<file path="src/rtl/bcp_engine_pkg.sv">
// Shared definitions for the BCP responder: literal packing and FSM state encoding.
// A literal slot is {valid, pol, var} with var in the LSBs.
package bcp_engine_pkg;

   localparam int MAX_CLAUSES_BITS = 8;
   localparam int MAX_VARS_BITS    = 6;

   localparam int LIT_W         = MAX_VARS_BITS + 2;
   localparam int LIT_VAR_LSB   = 0;
   localparam int LIT_POL_BIT   = MAX_VARS_BITS;
   localparam int LIT_VALID_BIT = MAX_VARS_BITS + 1;

   typedef logic [MAX_CLAUSES_BITS-1:0] clause_idx_t;
   typedef logic [MAX_VARS_BITS-1:0]    var_t;

   typedef struct packed {
      logic valid;
      logic pol;
      var_t var_id;
   } lit_t;

   typedef enum logic [2:0] {
      S_IDLE,
      S_FETCH,
      S_LIT_REQ,
      S_LIT_EVAL,
      S_RESOLVE,
      S_PUSH,
      S_HALT
   } bcp_state_e;

   function automatic lit_t unpack_lit(input logic [LIT_W-1:0] raw);
      lit_t l;
      l.valid  = raw[LIT_VALID_BIT];
      l.pol    = raw[LIT_POL_BIT];
      l.var_id = raw[LIT_VAR_LSB +: MAX_VARS_BITS];
      return l;
   endfunction

endpackage

</file>
<file path="src/rtl/bcp_engine_req_fifo.sv">
// Clause-index request FIFO: synchronous flush, simultaneous push/pop accepted when full.
// DEPTH must be a power of two so the pointers wrap naturally.
module bcp_req_fifo #(
   parameter int DEPTH = 8,
   parameter int W     = 8
) (
   input  logic         clk,
   input  logic         rst_n,
   input  logic         flush,
   input  logic         push,
   input  logic [W-1:0] din,
   input  logic         pop,
   output logic [W-1:0] dout,
   output logic         full,
   output logic         empty
);

   localparam int AW = (DEPTH > 1) ? $clog2(DEPTH) : 1;

   logic [W-1:0]  mem_q [DEPTH];
   logic [AW-1:0] wr_ptr_q, wr_ptr_d;
   logic [AW-1:0] rd_ptr_q, rd_ptr_d;
   logic [AW:0]   count_q, count_d;
   logic          do_push;
   logic          do_pop;

   assign full    = (count_q == (AW+1)'(DEPTH));
   assign empty   = (count_q == '0);
   assign dout    = mem_q[rd_ptr_q];
   assign do_pop  = pop && !empty && !flush;
   // A pop in the same cycle frees the slot the push lands in.
   assign do_push = push && (!full || do_pop) && !flush;

   always_comb begin
      wr_ptr_d = wr_ptr_q;
      rd_ptr_d = rd_ptr_q;
      count_d  = count_q;
      if (flush) begin
         wr_ptr_d = '0;
         rd_ptr_d = '0;
         count_d  = '0;
      end else begin
         if (do_push) wr_ptr_d = wr_ptr_q + 1'b1;
         if (do_pop)  rd_ptr_d = rd_ptr_q + 1'b1;
         case ({do_push, do_pop})
            2'b10:   count_d = count_q + 1'b1;
            2'b01:   count_d = count_q - 1'b1;
            default: count_d = count_q;
         endcase
      end
   end

   always_ff @(posedge clk or negedge rst_n) begin
      if (!rst_n) begin
         wr_ptr_q <= '0;
         rd_ptr_q <= '0;
         count_q  <= '0;
      end else begin
         wr_ptr_q <= wr_ptr_d;
         rd_ptr_q <= rd_ptr_d;
         count_q  <= count_d;
      end
   end

   always_ff @(posedge clk) begin
      if (do_push) mem_q[wr_ptr_q] <= din;
   end

endmodule

</file>
<file path="src/rtl/bcp_engine.sv">
// BCP responder: fetches queued clauses, evaluates literals one var-state read at a time,
// pushes unit implications and raises a sticky conflict.
//
//   state      | meaning
//   -----------+----------------------------------------------------------
//   S_IDLE     | waiting; pops FIFO head and strobes the clause read
//   S_FETCH    | clause word arrives, latched; slot and unassigned count reset
//   S_LIT_REQ  | issue var-state read for current slot, or skip padding
//   S_LIT_EVAL | var state arrives; true literal exits early
//   S_RESOLVE  | 0 unassigned -> conflict, 1 -> push, 2+ -> done
//   S_PUSH     | wait for room in the imply queue, then push
//   S_HALT     | conflict held; requests dropped until reset_bcp
module bcp_engine
   import bcp_engine_pkg::*;
#(
   parameter int LITS_PER_CLAUSE = 3,
   parameter int REQ_DEPTH       = 8
) (
   input  logic                               clk,
   input  logic                               rst_n,
   input  logic                               bcp_en,
   input  logic [MAX_CLAUSES_BITS-1:0]        bcp_clause_idx,
   input  logic                               reset_bcp,
   output logic                               bcp_busy,
   output logic                               conflict,
   output logic                               bcp_overflow,
   output logic                               clause_rd_en,
   output logic [MAX_CLAUSES_BITS-1:0]        clause_rd_idx,
   input  logic [LITS_PER_CLAUSE*LIT_W-1:0]   clause_lits,
   output logic                               vs_rd_en,
   output logic [MAX_VARS_BITS-1:0]           vs_var,
   input  logic                               vs_val,
   input  logic                               vs_unassign,
   input  logic                               full_imply,
   output logic                               push_imply,
   output logic [MAX_VARS_BITS-1:0]           var_in_imply,
   output logic                               val_in_imply,
   output logic                               type_in_imply,
   output bcp_state_e                         bcp_state_out
);

   localparam int KW = (LITS_PER_CLAUSE > 1) ? $clog2(LITS_PER_CLAUSE) : 1;
   localparam logic [KW-1:0] K_LAST = KW'(LITS_PER_CLAUSE - 1);

   bcp_state_e                       state_q, state_d;
   logic [KW-1:0]                    k_q, k_d;
   logic [1:0]                       cnt_q, cnt_d;
   logic [LITS_PER_CLAUSE*LIT_W-1:0] lits_q, lits_d;
   var_t                             rec_var_q, rec_var_d;
   logic                             rec_pol_q, rec_pol_d;
   logic                             conflict_q, conflict_d;
   logic                             overflow_q, overflow_d;
   logic                             push_q, push_d;

   lit_t        cur_lit;
   logic        lit_true;
   logic        fifo_pop;
   logic        fifo_flush;
   logic        req_accept;
   logic        fifo_full;
   logic        fifo_empty;
   clause_idx_t fifo_head;

   bcp_req_fifo #(
      .DEPTH (REQ_DEPTH),
      .W     (MAX_CLAUSES_BITS)
   ) u_req_fifo (
      .clk   (clk),
      .rst_n (rst_n),
      .flush (fifo_flush),
      .push  (req_accept),
      .din   (bcp_clause_idx),
      .pop   (fifo_pop),
      .dout  (fifo_head),
      .full  (fifo_full),
      .empty (fifo_empty)
   );

   always_comb begin
      cur_lit = '0;
      for (int i = 0; i < LITS_PER_CLAUSE; i++) begin
         if (k_q == KW'(i)) cur_lit = unpack_lit(lits_q[i*LIT_W +: LIT_W]);
      end
   end

   assign lit_true   = !vs_unassign && (vs_val == cur_lit.pol);
   assign fifo_pop   = (state_q == S_IDLE) && !fifo_empty && !reset_bcp;
   // HALT drops requests silently; they never count as overflow.
   assign req_accept = bcp_en && !reset_bcp && (state_q != S_HALT);
   assign fifo_flush = reset_bcp || (state_q == S_HALT);

   always_comb begin
      state_d    = state_q;
      k_d        = k_q;
      cnt_d      = cnt_q;
      lits_d     = lits_q;
      rec_var_d  = rec_var_q;
      rec_pol_d  = rec_pol_q;
      conflict_d = conflict_q;
      push_d     = 1'b0;
      overflow_d = overflow_q | (req_accept & fifo_full & ~fifo_pop);

      case (state_q)
         S_IDLE: begin
            if (fifo_pop) state_d = S_FETCH;
         end
         S_FETCH: begin
            lits_d  = clause_lits;
            k_d     = '0;
            cnt_d   = '0;
            state_d = S_LIT_REQ;
         end
         S_LIT_REQ: begin
            if (cur_lit.valid)     state_d = S_LIT_EVAL;
            else if (k_q == K_LAST) state_d = S_RESOLVE;
            else                    k_d     = k_q + 1'b1;
         end
         S_LIT_EVAL: begin
            if (lit_true) begin
               state_d = S_IDLE;
            end else begin
               if (vs_unassign) begin
                  if (cnt_q != 2'd2) cnt_d = cnt_q + 2'd1;
                  rec_var_d = cur_lit.var_id;
                  rec_pol_d = cur_lit.pol;
               end
               if (k_q == K_LAST) begin
                  state_d = S_RESOLVE;
               end else begin
                  k_d     = k_q + 1'b1;
                  state_d = S_LIT_REQ;
               end
            end
         end
         S_RESOLVE: begin
            case (cnt_q)
               2'd0: begin
                  conflict_d = 1'b1;
                  state_d    = S_HALT;
               end
               2'd1:    state_d = S_PUSH;
               default: state_d = S_IDLE;
            endcase
         end
         S_PUSH: begin
            if (!full_imply) begin
               push_d  = 1'b1;
               state_d = S_IDLE;
            end
         end
         S_HALT: state_d = S_HALT;
         default: state_d = S_IDLE;
      endcase

      if (reset_bcp) begin
         state_d    = S_IDLE;
         conflict_d = 1'b0;
         push_d     = 1'b0;
      end
   end

   always_ff @(posedge clk or negedge rst_n) begin
      if (!rst_n) begin
         state_q    <= S_IDLE;
         k_q        <= '0;
         cnt_q      <= '0;
         lits_q     <= '0;
         rec_var_q  <= '0;
         rec_pol_q  <= 1'b0;
         conflict_q <= 1'b0;
         overflow_q <= 1'b0;
         push_q     <= 1'b0;
      end else begin
         state_q    <= state_d;
         k_q        <= k_d;
         cnt_q      <= cnt_d;
         lits_q     <= lits_d;
         rec_var_q  <= rec_var_d;
         rec_pol_q  <= rec_pol_d;
         conflict_q <= conflict_d;
         overflow_q <= overflow_d;
         push_q     <= push_d;
      end
   end

   assign clause_rd_en  = fifo_pop;
   assign clause_rd_idx = fifo_pop ? fifo_head : '0;
   assign vs_rd_en      = (state_q == S_LIT_REQ) && cur_lit.valid;
   assign vs_var        = vs_rd_en ? cur_lit.var_id : '0;
   assign push_imply    = push_q;
   assign var_in_imply  = rec_var_q;
   assign val_in_imply  = rec_pol_q;
   assign type_in_imply = 1'b1;
   assign conflict      = conflict_q;
   assign bcp_overflow  = overflow_q;
   assign bcp_state_out = state_q;
   // Low in HALT so control observes conflict with busy deasserted.
   assign bcp_busy      = bcp_en | !fifo_empty | ((state_q != S_IDLE) && (state_q != S_HALT));

endmodule

</file>
<file path="config.mk">
export PLATFORM = asap7
export DESIGN_NAME = bcp_engine
export DESIGN_NICKNAME = d
export VERILOG_FILES = /design/src/rtl/bcp_engine_pkg.sv /design/src/rtl/bcp_engine_req_fifo.sv /design/src/rtl/bcp_engine.sv
export SDC_FILE = /design/constraint.sdc
export NUM_CORES = 1
export LEC_CHECK = 0
export ABC_CLOCK_PERIOD_IN_PS = 350
export BUFFER_PORTS_ARGS = -buffer_cell BUFx2_ASAP7_75t_R
export CELL_PAD_IN_SITES_DETAIL_PLACEMENT = 2
export CELL_PAD_IN_SITES_GLOBAL_PLACEMENT = 2
export CORE_UTILIZATION = 39
export CORNER = BC
export DETAILED_ROUTE_END_ITERATION = 12
export PLACE_DENSITY_LB_ADDON = 0.1
export SLEW_MARGIN = 25
export SYNTH_ARGS = -nofsm -noshare
export SYNTH_HDL_FRONTEND = slang
export SYNTH_SLANG_ARGS = --single-unit
</file>
<file path="constraint.sdc">
# times in ps, capacitances in fF
create_clock -name clk -period 350 [get_ports clk]
set_clock_uncertainty 5 [all_clocks]
set_input_delay 105 -clock clk [delete_from_list [all_inputs] [get_ports clk]]
set_output_delay 105 -clock clk [all_outputs]
set_load 5 [all_outputs]
</file>
==> metrics.log, run 1 <==
INFO  metric syn2layout_area_growth = 17.6%
INFO  metric clk-insertion-delay-late = 62 ps
INFO  metric status = finished, final reports clean
INFO  metric synth_cells = 660
INFO  metric worstPathRequired = 240 ps
INFO  metric peakVddDrop = 0.00508 V
INFO  metric synthDominantCellAreaShare = 22.1%
INFO  metric main_combinational_cell_family_by_area_after_synthesis = simple AND/OR/NAND/NOR gates
INFO  metric numnets_final = 823
INFO  metric critical_path_peak_fanout = 11
INFO  metric synthXorXnorAreaFrac = 1.10%
INFO  metric die_area = 288 um^2
INFO  metric design_area = 103 um^2
INFO  metric tightest_slew = 169 ps
INFO  metric max_transition_viols_final = 0
INFO  metric yosysWarningCount = 1
INFO  metric setup-tns-final = 0 ps
INFO  metric power_leakage = 62.2 nW
INFO  metric cts_htree_levels = 4
INFO  metric place.detailed.hpwl = 1370 um
INFO  metric yosys.cell_types.count = 38
INFO  metric cts.sinks = 115
INFO  metric ys.flop_type = DFFHQNx1_ASAP7_75t_R
INFO  metric port_buffers = 68
INFO  metric tritoncts_buffers = 17
INFO  metric grt_first_pass_wirelength = 3110 um
INFO  metric ys_top_cells_by_area = DFFASRHQNx1_ASAP7_75t_R (22%), DFFHQNx1_ASAP7_75t_R (21%), NAND2x1_ASAP7_75t_R (12%)
INFO  metric arrival_time_of_the_worst_setup_path = 234 ps
INFO  metric drt_drc_violations_left = 0
INFO  metric timing.critical_path.from_type = flop
INFO  metric cts.reportedPaths.clkPinSlew = 11 ps
INFO  metric stdcell_count = 906
INFO  metric die-height = 17.0 um
INFO  metric timing.hold.worst.class = flop to flop
INFO  metric num_antenna_cells = 0
INFO  metric power.density = 25200 nW/um^2
INFO  metric first_iter_violations = 87
INFO  metric floorplan.rows = 55
INFO  metric root_buffer = BUFx4_ASAP7_75t_R
INFO  metric netlist_area = 87.5 um^2
INFO  metric cp_capture_type = output pin
INFO  metric fmax = 2900 MHz
INFO  metric vias_in_the_first_global_route = 6200
INFO  metric cts_tree = done
INFO  metric io_pins = 70
INFO  metric detail-route-antenna-nets = 0
INFO  metric detailroute.via_count = 6209
INFO  metric pin_count_of_the_biggest_net_entering_global_routing = 52
INFO  metric post_route_cells_drive_above_1_share = 38.3%
INFO  metric coreArea = 221 um^2
INFO  metric fraction_of_the_mapped_netlist_area_in_simple_logic_gates = 23.9%
INFO  metric wl_per_cell = 2.18 um
INFO  metric grt_setup_unrepaired = true
INFO  metric timing.hold.ws = 40.5 ps
INFO  metric synth_largest_area_cell = DFFASRHQNx1_ASAP7_75t_R
INFO  metric drtPass1Iterations = 3
INFO  metric routed_wl = 1980 um
INFO  metric placed_cells_incl_taps = 863
INFO  metric layout_min_cycle_time = 344 ps
INFO  metric synth_seq_cells = 115
INFO  metric timing.slew.headroom = 47.3%
INFO  metric asr_flop_ratio_synth = 44.3%
INFO  metric synth_area_per_cell = 0.133 um^2
INFO  metric dpl-instance-area = 95.1 um^2
INFO  metric post-route-period-util = 98.4%
INFO  metric globalRoute.totalOverflow = 0
INFO  metric avgViaCountPerCell = 6.85
INFO  metric critical_path_class = flop to output pin
INFO  metric die_w = 17.0 um
INFO  metric floorplan.initialDensity = 39.5%
INFO  metric finish_stage_setup_viols = 0
INFO  metric timing.max_cap.violations = 0
INFO  metric synth_compound_gate_area_share = 22.3%
INFO  metric post_synth_fa_ha_maj_area_fraction = 0.233%
INFO  metric synth.yosys.seq_area_share = 43.4%
INFO  metric grtUsageTotal = 8.50%
INFO  metric place.gp.congestion = 0.534
INFO  metric hold_viol_final = 0
INFO  metric clock_tree.buffer_depth = 2
-- cell usage after synthesis (3+ instances only) --
cell,count
DFFHQNx1_ASAP7_75t_R,64
NAND3x1_ASAP7_75t_R,3
BUFx3_ASAP7_75t_R,6
BUFx6f_ASAP7_75t_R,8
OA21x2_ASAP7_75t_R,81
OR2x2_ASAP7_75t_R,6
OAI21x1_ASAP7_75t_R,4
NOR2x1_ASAP7_75t_R,13
AOI21x1_ASAP7_75t_R,3
AND4x1_ASAP7_75t_R,5
DFFASRHQNx1_ASAP7_75t_R,51
BUFx2_ASAP7_75t_R,27
INVx1_ASAP7_75t_R,76
AND2x2_ASAP7_75t_R,31
AND3x1_ASAP7_75t_R,18
OA211x2_ASAP7_75t_R,41
AO21x1_ASAP7_75t_R,45
BUFx12f_ASAP7_75t_R,3
XNOR2x2_ASAP7_75t_R,4
NAND2x1_ASAP7_75t_R,119
OR3x1_ASAP7_75t_R,29
-- metal layers --
| layer | track usage [%] | wire, um | vias to the layer above |
|---|---|---|---|
| M3 | 18.2 | 1030 | 208 |
| M2 | 18.5 | 787 | 3573 |
| M4 | 2.54 | 116 | 57 |
| M5 | 2.02 | 46 | 0 |
| M1 | - | - | 2371 |
| M7 | 0 | 0 | - |
| M6 | 0 | 0 | 0 |
-- where the power goes --
part | switching, W | leakage (nW) | internal [W]
registers | 0.000102 | 14.4 | 0.000698
logic | 0.000561 | 42.1 | 0.000551
clock network | 0.000234 | 5.72 | 0.000450
-- critical path, cell delays in order (launching register included) --
cell	delay, ps
DFFASRHQNx1_ASAP7_75t_R	45
BUFx6f_ASAP7_75t_R	18
BUFx6f_ASAP7_75t_R	18
NAND2x2_ASAP7_75t_R	6
OA211x2_ASAP7_75t_R	26
OR3x1_ASAP7_75t_R	23
AND3x1_ASAP7_75t_R	14
BUFx2_ASAP7_75t_R	19
-- stage by stage --
stage          util, %  total power (W)  worst slack [ps]
3_3_place_gp      43.0          0.00185              31.3
6_report          46.5          0.00260              5.52
2_1_floorplan        -          0.00170              23.1
4_1_cts           46.1          0.00257              1.19
3_5_place_dp      43.0          0.00186              27.9
5_1_grt           46.5          0.00268             -1.35
-- layout by cell type (no fill, tap or decap), types with 3 or more instances in the layout --
cell type	netlist	routed
AO21x1_ASAP7_75t_R	45	45
AOI21x1_ASAP7_75t_R	3	3
NOR2x1_ASAP7_75t_R	13	13
OA21x2_ASAP7_75t_R	81	81
OR3x1_ASAP7_75t_R	29	29
OAI21x1_ASAP7_75t_R	4	4
AND2x2_ASAP7_75t_R	31	31
OR2x2_ASAP7_75t_R	6	6
NAND2x1_ASAP7_75t_R	119	117
NAND3x1_ASAP7_75t_R	3	3
XNOR2x2_ASAP7_75t_R	4	4
INVx1_ASAP7_75t_R	76	74
AND4x1_ASAP7_75t_R	5	4
DFFASRHQNx1_ASAP7_75t_R	51	51
INVx3_ASAP7_75t_R	0	5
BUFx3_ASAP7_75t_R	6	25
BUFx24_ASAP7_75t_R	0	3
DFFHQNx1_ASAP7_75t_R	64	64
NAND2x2_ASAP7_75t_R	1	3
BUFx6f_ASAP7_75t_R	8	3
TIEHIx1_ASAP7_75t_R	1	52
BUFx10_ASAP7_75t_R	0	16
BUFx2_ASAP7_75t_R	27	66
OA211x2_ASAP7_75t_R	41	41
AND3x1_ASAP7_75t_R	18	18
-- sequential cells by signal (all words and copies together) (netlist names) --
register	flops
u_req_fifo.mem_q	64
lits_q	24
var_in_imply	6
u_req_fifo.count_q	4
bcp_state_out	3
u_req_fifo.rd_ptr_q	3
u_req_fifo.wr_ptr_q	3
cnt_q	2
k_q	2
bcp_overflow	1
conflict	1
push_imply	1
val_in_imply	1
-- logic make-up (layout without fill, tap and decap cells) --
kind of cell	Yosys count	count (layout)
other cells	1	52
simple gates	231	231
compound gates	185	185
fa+ha+maj	1	1
flops	115	115
xor+xnor	6	6
buf+inv	121	206
-- area by class of cell --
class	count	area (um^2)
repair buffers	98	8.19
fillers	1404	118
flip-flops and latches	115	38.0
multi-input cells	423	41.9
inverters	76	3.35
clock buffers	24	5.38
clock inverters	8	0.685
tie cells	52	2.27
well taps	110	3.21
-- what timing repair did --
| action | in CTS | in global routing |
|---|---|---|
| setup endpoints to repair | 17 | 15 |
| setup buffers | 7 | 2 |
| gates resized for setup | 3 | 16 |
| endpoints found under the hold margin | 0 | 0 |
| hold buffers | 0 | 0 |
| cloned | 0 | 2 |
-- path summary, 6_finish.rpt --
check	slack (ps)	to	cells past startpoint	startpoint
max	6	clause_rd_idx[2]	7	u_req_fifo.rd_ptr_q[0]$_DFFE_PN0P_
min	41	u_req_fifo.mem_q[5][4]$_DFFE_PP_	2	u_req_fifo.mem_q[5][4]$_DFFE_PP_
max reg2reg	72	u_req_fifo.count_q[2]$_DFFE_PN0P_	9	u_req_fifo.count_q[2]$_DFFE_PN0P_
min reg2reg	41	u_req_fifo.mem_q[5][4]$_DFFE_PP_	2	u_req_fifo.mem_q[5][4]$_DFFE_PP_
max in group asynchronous	233	u_req_fifo.count_q[1]$_DFFE_PN0P_	1	rst_n
min in group asynchronous	72	lits_q[17]$_DFFE_PN0P_	1	rst_n
No activity file was read; power rests on OpenSTA's default activity.
==> inputs of run 2 (changes only) <==
--- a/config.mk
+++ b/config.mk
@@ -5,6 +5,7 @@
 export SDC_FILE = /design/constraint.sdc
 export NUM_CORES = 1
 export LEC_CHECK = 0
+export ABC_AREA = 1
 export ABC_CLOCK_PERIOD_IN_PS = 350
 export BUFFER_PORTS_ARGS = -buffer_cell BUFx2_ASAP7_75t_R
 export CELL_PAD_IN_SITES_DETAIL_PLACEMENT = 2
@@ -13,6 +14,7 @@
 export CORNER = BC
 export DETAILED_ROUTE_END_ITERATION = 12
 export PLACE_DENSITY_LB_ADDON = 0.1
+export RECOVER_POWER = 25
 export SLEW_MARGIN = 25
 export SYNTH_ARGS = -nofsm -noshare
 export SYNTH_HDL_FRONTEND = slang
==> run 2 against run 1 <==
Net effect: clock-buffer cell count is 5 lower; power decreased by 1.7%; hold slack lost 1.9 ps; via count increased by 7.0%; maximum frequency shrank 0.50%; non-clock buffer count up 24; sequential power decreased by 3.4%; sequential share of layout area shrank 2.5 points; first-iteration DRC count rose by 24%; highest routed layer unchanged.
==> metrics.log, run 2 <==
INFO  metric worstPathRequired = 240 ps
INFO  metric clock_tree.buffer_depth = 2
INFO  metric cts_tree = done
INFO  metric max_transition_viols_final = 0
INFO  metric power.density = 23100 nW/um^2
INFO  metric timing.critical_path.buf_inv = 3
INFO  metric hold_viol_final = 0
INFO  metric synth_area_per_cell = 0.131 um^2
INFO  metric grt_setup_unrepaired = true
INFO  metric port_buffers = 68
INFO  metric die_w = 17.2 um
INFO  metric die_area = 295 um^2
INFO  metric setup-tns-final = 0 ps
INFO  metric synth_largest_area_cell = DFFASRHQNx1_ASAP7_75t_R
INFO  metric timing.reg2reg.worst_path_depth = 12
INFO  metric num_antenna_cells = 0
INFO  metric pin_count_of_the_biggest_net_entering_global_routing = 52
INFO  metric vias_in_the_first_global_route = 6741
INFO  metric critical-path-top-cell-by-count = AO21x1_ASAP7_75t_R
INFO  metric tightest_slew = 181 ps
INFO  metric floorplan.initialDensity = 40.0%
INFO  metric timing.slew.headroom = 43.4%
INFO  metric timing.max_cap.violations = 0
INFO  metric asr_flop_ratio_synth = 44.3%
INFO  metric synth.top_cells.by_count = AO21x1_ASAP7_75t_R (98), INVx1_ASAP7_75t_R (96), NOR2x1_ASAP7_75t_R (71), NAND2x1_ASAP7_75t_R (67), DFFHQNx1_ASAP7_75t_R (64)
INFO  metric detail-route-antenna-nets = 0
INFO  metric register_ranked_first_by_flip_flop_count = u_req_fifo.mem_q
INFO  metric layout_min_cycle_time = 346 ps
INFO  metric cts.sinks = 115
INFO  metric place.detailed.hpwl = 1710 um
INFO  metric cp_capture_type = output pin
INFO  metric syn2layout_area_growth = 23.0%
INFO  metric post-place-ws = 16.6 ps
INFO  metric yosysWarningCount = 1
INFO  metric die-height = 17.2 um
INFO  metric floorplan.rows = 55
INFO  metric critical_path_class = flop to output pin
INFO  metric kind_of_cell_adding_the_most_delay_to_the_critical_path = compound AO/OA/AOI/OAI gates
INFO  metric globalRoute.totalOverflow = 0
INFO  metric first_iter_violations = 108
INFO  metric synth_cells = 687
INFO  metric timing.critical_path.from_type = flop
INFO  metric synth.yosys.seq_area_share = 42.3%
INFO  metric netlist_area = 89.8 um^2
INFO  metric post-route-period-util = 98.9%
INFO  metric yosys.cell_types.count = 34
INFO  metric path_depth = 7
INFO  metric grtUsageTotal = 9.70%
INFO  metric root_buffer = BUFx4_ASAP7_75t_R
INFO  metric setup_slack = 3.80 ps
INFO  metric grt_first_pass_wirelength = 3630 um
INFO  metric routed_wl = 2360 um
INFO  metric avgViaCountPerCell = 6.81
INFO  metric place.gp.congestion = 0.537
INFO  metric critical_path_peak_fanout = 7
INFO  metric detailroute.via_count = 6644
INFO  metric ys_top_cells_by_area = DFFASRHQNx1_ASAP7_75t_R (22%), DFFHQNx1_ASAP7_75t_R (21%), AO21x1_ASAP7_75t_R (9.5%)
INFO  metric synth_seq_cells = 115
INFO  metric clk-insertion-delay-late = 62 ps
INFO  metric drt_drc_violations_left = 0
INFO  metric post_route_cells_drive_above_1_share = 28.1%
INFO  metric chain_of_cells_forming_the_critical_path = BUFx6f, INVx5, AO21x1, AO21x1, OA211x2, AOI21x1, BUFx3
INFO  metric cts.reportedPaths.clkPinSlew = 12 ps
INFO  metric postCtsHoldBufs = 0
INFO  metric cts_htree_levels = 4
INFO  metric numnets_final = 892
INFO  metric finish_stage_setup_viols = 0
INFO  metric cell_count_of_the_worst_hold_path = 2
INFO  metric status = finished, final reports clean
INFO  metric arrival_time_of_the_worst_setup_path = 236 ps
INFO  metric coreArea = 225 um^2
INFO  metric peakVddDrop = 0.00519 V
INFO  metric synthDominantCellAreaShare = 21.5%
INFO  metric largest_reg_flops = 64
INFO  metric io_pins = 70
INFO  metric ys.flop_type = DFFHQNx1_ASAP7_75t_R
INFO  metric power_leakage = 63.4 nW
INFO  metric cpMaxStageDelayCell = DFFASRHQNx1_ASAP7_75t_R
INFO  metric layout.cells.most_common = AO21x1_ASAP7_75t_R
INFO  metric commonest_cells_after_routing_fill_and_taps_aside = AO21x1_ASAP7_75t_R (98), INVx1_ASAP7_75t_R (92), NOR2x1_ASAP7_75t_R (65)
INFO  metric fmax = 2890 MHz
INFO  metric timing.critical_path.slowest_cell_delay = 51 ps
INFO  metric wl_per_cell = 2.42 um
INFO  metric timing.hold.worst.class = flop to flop
INFO  metric tritoncts_buffers = 17
INFO  metric synth.most_common_cell = AO21x1_ASAP7_75t_R
INFO  metric drtPass1Iterations = 3
==> run 2: changes by cell type after synthesis, sizes merged, moves of 29 or more <==
cell,previous run,this run
OA21,81,36
AO21,45,98
OR3,29,0
NOR2,13,74
OA211,41,10
NAND2,120,74
OAI21,4,49
==> run 2: report_power, final <==
part | leakage, nW | total (W) | internal [W] | switching [W]
combinational | 43.5 | 0.00114 | 0.000490 | 0.000649
clock | 5.21 | 0.000641 | 0.000375 | 0.000266
sequential | 14.7 | 0.000773 | 0.000687 | 0.0000854
total | 63.4 | 0.00255 | 0.00155 | 0.00100
==> run 2: area by class of cell <==
class / count / area [um^2]
clock buffers: 19 / 4.24
clock inverters: 13 / 2.20
fillers: 1488 / 114
inverters: 101 / 4.65
multi-input cells: 442 / 45.6
flip-flops and latches: 115 / 38.0
well taps: 110 / 3.21
tie cells: 52 / 2.27
repair buffers: 122 / 10.3
repair inverters: 1 / 0.0583
==> run 2: kinds of logic (layout without fill, tap and decap cells) <==
group / after synthesis / count (layout) / synth area share, %
compound gates: 225 / 225 / 26.4
simple gates: 213 / 214 / 23.0
xor+xnor: 2 / 2 / 0.357
fa+ha+maj: 1 / 1 / 0.227
other cells: 1 / 52 / 0.0487
flops: 115 / 115 / 42.3
buf+inv: 130 / 256 / 7.71
==> run 2: worst register-to-register path: stages, from the launching register on <==
cell                     delay, ps
DFFASRHQNx1_ASAP7_75t_R         42
BUFx6f_ASAP7_75t_R              18
INVx3_ASAP7_75t_R               15
NAND2x2_ASAP7_75t_R             14
OAI21x1_ASAP7_75t_R             25
NOR2x2_ASAP7_75t_R              19
NOR2x1_ASAP7_75t_R              22
INVx1_ASAP7_75t_R               15
FAx1_ASAP7_75t_R                20
XOR2x2_ASAP7_75t_R              25
AO21x1_ASAP7_75t_R              17
AO21x1_ASAP7_75t_R              16
OAI21x1_ASAP7_75t_R              9
==> run 2: worst paths after layout <==
check | slack, ps | end | from
max in group asynchronous | 231 | lits_q[22]$_DFFE_PN0P_ | rst_n
max | 4 | clause_rd_idx[3] | u_req_fifo.rd_ptr_q[1]$_DFFE_PN0P_
min in group asynchronous | 69 | lits_q[21]$_DFFE_PN0P_ | rst_n
min reg2reg | 39 | u_req_fifo.mem_q[4][1]$_DFFE_PP_ | u_req_fifo.mem_q[4][1]$_DFFE_PP_
max reg2reg | 73 | u_req_fifo.count_q[2]$_DFFE_PN0P_ | bcp_state_out[1]$_DFFE_PN0P_
min | 39 | u_req_fifo.mem_q[4][1]$_DFFE_PP_ | u_req_fifo.mem_q[4][1]$_DFFE_PP_
==> run 2: what timing repair did <==
| item | 4_1_cts | 5_1_grt |
|---|---|---|
| setup buffers | 17 | 19 |
| hold endpoints to repair | 0 | 0 |
| cloned | 2 | 1 |
| pin swaps | 13 | 12 |
| endpoints found under the setup margin | 15 | 15 |
| gates resized for setup | 27 | 17 |
==> run 2: stage by stage <==
step           instances  cell area [um^2]  total power, W  utilization (%)  hold slack [ps]
3_5_place_dp         904              99.4         0.00179             44.3             38.0
6_report             975               111         0.00255             49.2             38.6
4_1_cts              955               108         0.00250             48.2             38.5
5_1_grt              975               111         0.00264             49.2             39.4
3_3_place_gp         904              99.4         0.00178             44.3             36.5
2_1_floorplan        738              92.1         0.00162                -             35.4
==> run 2: routing by layer <==
metal	global-route usage, %	up-vias	wire [um]
M3	21.5	219	1270
M5	2.43	0	50
M4	1.94	57	90
M2	20.9	3816	941
M1	-	2552	-
M7	0	-	0
M6	0	0	0
